### config.mk
export PLATFORM = asap7
export DESIGN_NAME = regfile_mp_flat
export DESIGN_NICKNAME = d
export VERILOG_FILES = /design/src/rtl/regfile_mp_if.sv /design/src/rtl/regfile_mp.sv /design/src/flat_wrapper.sv
export SDC_FILE = /design/constraint.sdc
export NUM_CORES = 2
export LEC_CHECK = 0
export BUFFER_PORTS_ARGS = -buffer_cell BUFx3_ASAP7_75t_R
export CAP_MARGIN = 40
export CORE_ASPECT_RATIO = 0.9
export CORE_MARGIN = 2
export CORE_UTILIZATION = 65
export CORNER = WC
export DETAILED_ROUTE_END_ITERATION = 8
export PLACE_DENSITY = 0.84
export SLEW_MARGIN = 20
export SYNTH_ARGS = -nofsm -noshare
export SYNTH_HDL_FRONTEND = slang
export SYNTH_SLANG_ARGS = --single-unit
export TNS_END_PERCENT = 10
### constraint.sdc
# times in ps, capacitances in fF
create_clock -name clk -period 8230 [get_ports clk]
set_clock_uncertainty 5 [all_clocks]
set_input_delay 411.5 -clock clk [delete_from_list [all_inputs] [get_ports clk]]
set_output_delay 411.5 -clock clk [all_outputs]
set_load 5 [all_outputs]
### src/rtl/regfile_mp_if.sv
// ----------------------------------------------------------------------------
// regfile_mp_if
// Bundle of all non-clock signals of the multi-port register file.
//   master : decode / writeback side (drives addresses, writes, claim, flush)
//   slave  : the register file itself
// Signals (flat packing, port p at [p*W +: W]):
//   rd_addr/rd_data/rd_ready  : combinational read ports
//   wr_en/wr_addr/wr_data     : write ports (higher index wins on conflict)
//   claim_en/claim_addr       : mark a destination register pending
//   flush                     : clear every pending bit
//   busy_count                : number of pending registers
// ----------------------------------------------------------------------------
interface regfile_mp_if #(
    parameter int ADDRESS_WIDTH = 5,
    parameter int DATA_WIDTH    = 32,
    parameter int READ_PORTS    = 2,
    parameter int WRITE_PORTS   = 2
);
    localparam int DEPTH = 2 ** ADDRESS_WIDTH;
    localparam int CNT_W = $clog2(DEPTH + 1);

    logic [READ_PORTS*ADDRESS_WIDTH-1:0]  rd_addr;
    logic [READ_PORTS*DATA_WIDTH-1:0]     rd_data;
    logic [READ_PORTS-1:0]                rd_ready;
    logic [WRITE_PORTS-1:0]               wr_en;
    logic [WRITE_PORTS*ADDRESS_WIDTH-1:0] wr_addr;
    logic [WRITE_PORTS*DATA_WIDTH-1:0]    wr_data;
    logic                                 claim_en;
    logic [ADDRESS_WIDTH-1:0]             claim_addr;
    logic                                 flush;
    logic [CNT_W-1:0]                     busy_count;

    modport master (
        output rd_addr, wr_en, wr_addr, wr_data, claim_en, claim_addr, flush,
        input  rd_data, rd_ready, busy_count
    );

    modport slave (
        input  rd_addr, wr_en, wr_addr, wr_data, claim_en, claim_addr, flush,
        output rd_data, rd_ready, busy_count
    );
endinterface

### src/rtl/regfile_mp.sv
// ----------------------------------------------------------------------------
// regfile_mp
// Multi-port integer register file with write-through bypass, optional
// hardwired-zero register 0 and a per-register pending scoreboard.
// Ports:
//   clk  : clock, all state on rising edge
//   rst  : asynchronous active-high reset (data, pending, busy count -> 0)
//   bus  : regfile_mp_if.slave (read/write ports, claim, flush, busy_count)
// ----------------------------------------------------------------------------

// One combinational read port: zero-register override, then bypass from the
// current write ports, then the stored value with scoreboard-based ready.
module regfile_mp_rdport #(
    parameter int ADDRESS_WIDTH = 5,
    parameter int DATA_WIDTH    = 32,
    parameter int WRITE_PORTS   = 2,
    parameter int ZERO_REG      = 1,
    parameter int BYPASS        = 1
) (
    input  logic [ADDRESS_WIDTH-1:0]                  addr_i,
    input  logic [DATA_WIDTH-1:0]                     arr_data_i,
    input  logic                                      pend_i,
    input  logic [WRITE_PORTS-1:0]                    wr_ok_i,
    input  logic [WRITE_PORTS-1:0][ADDRESS_WIDTH-1:0] wr_addr_i,
    input  logic [WRITE_PORTS-1:0][DATA_WIDTH-1:0]    wr_data_i,
    output logic [DATA_WIDTH-1:0]                     data_o,
    output logic                                      ready_o
);
    logic                  hit;
    logic [DATA_WIDTH-1:0] byp_data;

    always_comb begin
        hit      = 1'b0;
        byp_data = '0;
        // Ascending scan so the highest-index matching port is the one kept.
        for (int w = 0; w < WRITE_PORTS; w++) begin
            if (BYPASS != 0 && wr_ok_i[w] && wr_addr_i[w] == addr_i) begin
                hit      = 1'b1;
                byp_data = wr_data_i[w];
            end
        end

        if (ZERO_REG != 0 && addr_i == '0) begin
            data_o  = '0;
            ready_o = 1'b1;
        end else if (hit) begin
            data_o  = byp_data;
            ready_o = 1'b1;
        end else begin
            data_o  = arr_data_i;
            ready_o = !pend_i;
        end
    end
endmodule

module regfile_mp #(
    parameter int ADDRESS_WIDTH = 5,
    parameter int DATA_WIDTH    = 32,
    parameter int READ_PORTS    = 2,
    parameter int WRITE_PORTS   = 2,
    parameter int ZERO_REG      = 1,
    parameter int BYPASS        = 1
) (
    input  logic          clk,
    input  logic          rst,
    regfile_mp_if.slave   bus
);
    localparam int DEPTH = 2 ** ADDRESS_WIDTH;
    localparam int CNT_W = $clog2(DEPTH + 1);

    logic [DEPTH-1:0][DATA_WIDTH-1:0] mem_q, mem_d;
    logic [DEPTH-1:0]                 pend_q, pend_d;
    logic [CNT_W-1:0]                 busy_q, busy_d;

    logic [WRITE_PORTS-1:0][ADDRESS_WIDTH-1:0] wr_addr_w;
    logic [WRITE_PORTS-1:0][DATA_WIDTH-1:0]    wr_data_w;
    logic [READ_PORTS-1:0][ADDRESS_WIDTH-1:0]  rd_addr_w;
    logic [READ_PORTS-1:0][DATA_WIDTH-1:0]     rd_data_w;
    logic [READ_PORTS-1:0]                     rd_ready_w;
    logic [WRITE_PORTS-1:0]                    wr_ok;
    logic                                      claim_ok;

    assign wr_addr_w = bus.wr_addr;
    assign wr_data_w = bus.wr_data;
    assign rd_addr_w = bus.rd_addr;

    // Writes and claims aimed at a hardwired zero register are dropped here,
    // so neither the array, the scoreboard nor the bypass ever sees them.
    always_comb begin
        for (int w = 0; w < WRITE_PORTS; w++) begin
            wr_ok[w] = bus.wr_en[w] && !(ZERO_REG != 0 && wr_addr_w[w] == '0);
        end
        claim_ok = bus.claim_en && !(ZERO_REG != 0 && bus.claim_addr == '0);
    end

    always_comb begin
        mem_d  = mem_q;
        pend_d = pend_q;
        // Later ports overwrite earlier ones: highest index wins.
        for (int w = 0; w < WRITE_PORTS; w++) begin
            if (wr_ok[w]) begin
                mem_d[wr_addr_w[w]]  = wr_data_w[w];
                pend_d[wr_addr_w[w]] = 1'b0;
            end
        end
        // Claim after release: a new producer supersedes the returning one.
        if (claim_ok) begin
            pend_d[bus.claim_addr] = 1'b1;
        end
        if (bus.flush) begin
            pend_d = '0;
        end
        // Full recount keeps busy_count equal to popcount by construction.
        busy_d = '0;
        for (int i = 0; i < DEPTH; i++) begin
            busy_d = busy_d + CNT_W'(pend_d[i]);
        end
    end

    always_ff @(posedge clk or posedge rst) begin
        if (rst) begin
            mem_q  <= '0;
            pend_q <= '0;
            busy_q <= '0;
        end else begin
            mem_q  <= mem_d;
            pend_q <= pend_d;
            busy_q <= busy_d;
        end
    end

    for (genvar p = 0; p < READ_PORTS; p++) begin : g_rd
        regfile_mp_rdport #(
            .ADDRESS_WIDTH (ADDRESS_WIDTH),
            .DATA_WIDTH    (DATA_WIDTH),
            .WRITE_PORTS   (WRITE_PORTS),
            .ZERO_REG      (ZERO_REG),
            .BYPASS        (BYPASS)
        ) u_rd (
            .addr_i     (rd_addr_w[p]),
            .arr_data_i (mem_q[rd_addr_w[p]]),
            .pend_i     (pend_q[rd_addr_w[p]]),
            .wr_ok_i    (wr_ok),
            .wr_addr_i  (wr_addr_w),
            .wr_data_i  (wr_data_w),
            .data_o     (rd_data_w[p]),
            .ready_o    (rd_ready_w[p])
        );
    end

    assign bus.rd_data    = rd_data_w;
    assign bus.rd_ready   = rd_ready_w;
    assign bus.busy_count = busy_q;
endmodule

### src/flat_wrapper.sv
// flat-port wrapper written by rule: the top's interface ports become plain ports
module regfile_mp_flat 
#(
    parameter int ADDRESS_WIDTH = 5,
    parameter int DATA_WIDTH    = 32,
    parameter int READ_PORTS    = 2,
    parameter int WRITE_PORTS   = 2,
    parameter int ZERO_REG      = 1,
    parameter int BYPASS        = 1
)
  (clk, rst, bus_rd_addr, bus_wr_en, bus_wr_addr, bus_wr_data, bus_claim_en, bus_claim_addr, bus_flush, bus_rd_data, bus_rd_ready, bus_busy_count);
  regfile_mp_if #(.ADDRESS_WIDTH(ADDRESS_WIDTH), .DATA_WIDTH(DATA_WIDTH), .READ_PORTS(READ_PORTS), .WRITE_PORTS(WRITE_PORTS)) bus_i ();
  input  logic clk;
  input  logic rst;
  input wire logic [$bits(bus_i.rd_addr)-1:0] bus_rd_addr;
  input wire logic [$bits(bus_i.wr_en)-1:0] bus_wr_en;
  input wire logic [$bits(bus_i.wr_addr)-1:0] bus_wr_addr;
  input wire logic [$bits(bus_i.wr_data)-1:0] bus_wr_data;
  input wire logic [$bits(bus_i.claim_en)-1:0] bus_claim_en;
  input wire logic [$bits(bus_i.claim_addr)-1:0] bus_claim_addr;
  input wire logic [$bits(bus_i.flush)-1:0] bus_flush;
  output wire logic [$bits(bus_i.rd_data)-1:0] bus_rd_data;
  output wire logic [$bits(bus_i.rd_ready)-1:0] bus_rd_ready;
  output wire logic [$bits(bus_i.busy_count)-1:0] bus_busy_count;
  assign bus_i.rd_addr = bus_rd_addr;
  assign bus_i.wr_en = bus_wr_en;
  assign bus_i.wr_addr = bus_wr_addr;
  assign bus_i.wr_data = bus_wr_data;
  assign bus_i.claim_en = bus_claim_en;
  assign bus_i.claim_addr = bus_claim_addr;
  assign bus_i.flush = bus_flush;
  assign bus_rd_data = bus_i.rd_data;
  assign bus_rd_ready = bus_i.rd_ready;
  assign bus_busy_count = bus_i.busy_count;
  regfile_mp #(.ADDRESS_WIDTH(ADDRESS_WIDTH), .DATA_WIDTH(DATA_WIDTH), .READ_PORTS(READ_PORTS), .WRITE_PORTS(WRITE_PORTS), .ZERO_REG(ZERO_REG), .BYPASS(BYPASS)) u_core (.clk(clk), .rst(rst), .bus(bus_i));
endmodule
==> results.md <==
Outcome:
- The flow ran to the end, and the final reports show no timing, DRC or antenna violations.

Place:
- The number of port buffers is 166.
- The placer's final routability congestion estimate is 0.665.
- After legalization and detailed placement, the total HPWL measured 24.2 mm.
- The cell area after placement is 0.00114 sq mm.

Yosys:
- The sequential share of the synthesized area is 34.8%.
- The average instance area after synthesis is 0.127 sq um.
- The most numerous cell in the Yosys netlist is INVx1_ASAP7_75t_R.
- The total of warnings raised by yosys is 1.
- The synthesized design contains 1030 register bits.
- For this run, asynchronously set or reset flops after synthesis account for 100%.
- Among all flip-flop cells after synthesis, the most frequent one is DFFASRHQNx1_ASAP7_75t_R.
- Synthesis instantiated 43 different standard cells from the library.
- The cell taking the most area after synthesis is DFFASRHQNx1_ASAP7_75t_R.
- Of the post-synthesis cell area, the dominant cell type holds 34.8%.
- Summing every instance area after synthesis gives 0.00112 sq mm.
- In the synthesized netlist, the cells that appear most often are INVx1_ASAP7_75t_R, OA211x2_ASAP7_75t_R, NAND2x1_ASAP7_75t_R, DFFASRHQNx1_ASAP7_75t_R, BUFx2_ASAP7_75t_R.
- After synthesis, the cell types taking the most area are DFFASRHQNx1_ASAP7_75t_R, OA211x2_ASAP7_75t_R, NAND2x1_ASAP7_75t_R, AO222x2_ASAP7_75t_R, BUFx2_ASAP7_75t_R.
- After technology mapping, the gate count stands at 8853.

Floorplanning:
- The die outline width is 47.8 um.
- The y dimension of the die is 43.4 um.
- The effective utilization at floorplan is 65.5%.
- The area of the core is 0.00171 sq mm.
- The floorplan step defined a die boundary enclosing 0.00207 sq mm.
- The floorplan has 145 rows.
- Pin placement for this block handled 167 I/O pins.

Timing:
- Counting I/O delays and the setup requirement, the final critical path takes 1883 ps.
- Setup repair after global routing left no endpoint under its margin.
- The relative slew slack is 10.8%.
- In the final timing run, aggregate negative setup slack is 0 ps.
- On the final layout, the worst hold slack is 90.6 ps.
- The final-report setup violation count is 0.
- Based on the critical path, the design can be clocked at up to 531 MHz.
- In the finished design, the share of the clock period the worst path needs comes to 22.9%.
- The total count of max-transition violations in the final report is 0.
- The number of failing hold endpoints at the final stage was 0.
- The slew of the pin with the lowest slew margin is 285 ps.

Route:
- The first detailed-routing pass took 6 iterations.
- The total detailed-routing wirelength is 42.1 mm.
- After detailed routing, the average wire length per cell comes to 4.33 um.
- In the detailed route, the total length drawn on M4 is 11.6 mm.
- The wire length the detailed router placed on M2 is 8.94 mm.
- Summing over every cut layer, the via total after detailed routing is 103000.
- The starting DRC count in detailed routing is 5279.
- For this run, design rule violations remaining after detail routing come to 0.
- The routed design uses 18.2 mm of M3 wire.
- The per-cell via count in the routed design is 10.6.
- The number of routed nets with antenna violations is 0.

GRT:
- The leftover overflow at the end of global routing is 0.
- The number of global-route vias before repair is 84400.
- Entering global routing, the biggest net connects 128 pins.
- The combined global-route utilization of all metal layers is 23.0%.
- The first-pass GRT wire length is 57.1 mm.

Cells and area:
- 0 antenna diodes ended up in the layout.
- The layout-stage area growth over the synthesis result is 4.90%.
- Summing all non-filler instances in the final layout gives an area of 0.00118 sq mm.
- The ratio of cells with drive above 1 in the final layout is 32.8%.
- The final layout contains 9410 nets.

Job:
- The max capacitance violation total is 0.

Power and ir drop:
- Across the VDD grid, the largest voltage drop is 0.455 mV.
- The leakage power total is 10700 nW.
- For this design the ratio of total power to cell area is 384 mW/mm^2.

Clock network:
- The post-cts resize count is 0.
- The quantity of hold-fixing buffers added after cts is 0.
- The latest clock arrival within the worst-skew pair is 142 ps.
- The number of CTS-inserted buffers is 59.
- The CTS tree is built.
- Clock tree synthesis found a total of 1030 sinks.
- The CTS root buffer is BUFx16f_ASAP7_75t_R.
- Counting along the longest clock path gives a buffer depth of 3.
- The H-tree generated during clock tree synthesis spans 2 levels.
- The clock transition at the registers of the reported paths is 22 ps.
- The post-CTS repair timing setup buffer count is 0.

Critical path:
- The worst setup path is captured at an output port.
- The critical path in this run is classified as input port to output port.
- In this run the critical register-to-register path is launched from u_core.pend_q[1]$_DFF_PP0_.
- The worst setup path endpoint is bus_rd_data[32].
- The worst setup path is launched from an input port.
- Data on the critical path arrives at its endpoint at 1466 ps.
- The startpoint of the worst setup timing path is bus_rd_addr[5].
- The endpoint required time on the critical path is 7814 ps.
- In this run the critical register-to-register path is captured at u_core.bus.busy_count[4]$_DFF_PP0_.
- The largest fanout on the critical path is 62.
- The flop-to-flop setup slack is 6913 ps.
- The number of cells on the worst reg-to-reg path is 18.

Min path:
- In this run the worst hold path is classified as flip-flop to flip-flop.
- The number of cells traversed by the worst hold path is 1.
[area by class of cell]
class,instances,area (sq um)
multi-input cells,5496,596
fillers,8683,535
flip-flops and latches,1030,390
inverters,1266,55.8
tie cells,1030,45.1
repair buffers,413,44.7
clock buffers,92,31.0
well taps,363,10.6
clock inverters,15,1.37
[how the worst min path moves through the flow]
stage,start,end,slack (ps)
finish,u_core.mem_q[359]$_DFF_PP0_,u_core.mem_q[359]$_DFF_PP0_,91
floorplan,u_core.mem_q[359]$_DFF_PP0_,u_core.mem_q[359]$_DFF_PP0_,87
CTS,u_core.mem_q[359]$_DFF_PP0_,u_core.mem_q[359]$_DFF_PP0_,91
global placement,u_core.mem_q[359]$_DFF_PP0_,u_core.mem_q[359]$_DFF_PP0_,91
global route,u_core.mem_q[359]$_DFF_PP0_,u_core.mem_q[359]$_DFF_PP0_,95
detailed placement,u_core.mem_q[359]$_DFF_PP0_,u_core.mem_q[359]$_DFF_PP0_,91
[metrics by stage]
stage	power, mW	utilization [%]	instances	setup WS [ps]
final	0.451	68.7	9705	6347
after global routing	0.458	68.7	9705	6348
after CTS	0.443	68.3	9678	6417
after detailed placement	0.334	66.4	9571	6355
after global placement	0.331	66.2	9547	6326
after floorplan	0.321	-	9882	2723
[worst max-delay path, stage by stage]
cell,delay (ps)
BUFx12_ASAP7_75t_R,35
BUFx5_ASAP7_75t_R,116
BUFx5_ASAP7_75t_R,129
BUFx5_ASAP7_75t_R,128
BUFx5_ASAP7_75t_R,129
NAND2x1_ASAP7_75t_R,26
OA211x2_ASAP7_75t_R,63
OR3x1_ASAP7_75t_R,50
AND3x1_ASAP7_75t_R,28
OR3x1_ASAP7_75t_R,45
AO21x1_ASAP7_75t_R,38
OA211x2_ASAP7_75t_R,55
AO21x1_ASAP7_75t_R,35
BUFx3_ASAP7_75t_R,41
[registers in the layout, summed over array words and instances (netlist names)]
register	flops
u_core.pend_q	32
u_core.bus.busy_count	6
u_core.mem_q	992
[logic make-up (layout without fill, tap and decap cells)]
group | Yosys count | in the layout | share of synthesized area, %
flops | 1030 | 1030 | 34.8
compound gates | 2891 | 2891 | 32.3
xor+xnor | 36 | 36 | 0.517
fa+ha+maj | 25 | 25 | 0.416
buf+inv | 2326 | 1786 | 11.9
other cells | 1 | 1030 | 0.00390
simple gates | 2544 | 2544 | 20.0
[cells in the final DEF, fill, tap and decap left out, drive strengths merged, types with 326 or more instances in the layout]
cell type / n
NOR2: 329
OA211: 1250
TIEHI: 1030
OA21: 578
INV: 1281
AO222: 472
DFFASRHQN: 1030
BUF: 505
OR3: 562
AO221: 326
NAND2: 1243
[routing by layer]
| metal | track usage [%] | vias up | part of all wire (%) |
|---|---|---|---|
| M4 | 16.1 | 2822 | 28 |
| M6 | 0.380 | 10 | 1.2 |
| M2 | 47.0 | 52100 | 21 |
| M1 | - | 31300 | - |
| M7 | 0.0716 | - | 0.0071 |
| M5 | 7.97 | 481 | 6.6 |
| M3 | 42.7 | 16600 | 43 |
[report_power, final]
| group | total, mW | internal, mW | switching (mW) |
|---|---|---|---|
| Clock | 0.112 | 0.0666 | 0.0447 |
| Combinational | 0.169 | 0.0899 | 0.0712 |
| Sequential | 0.171 | 0.142 | 0.0260 |
Note: power is estimated with default switching activity, not from simulation.
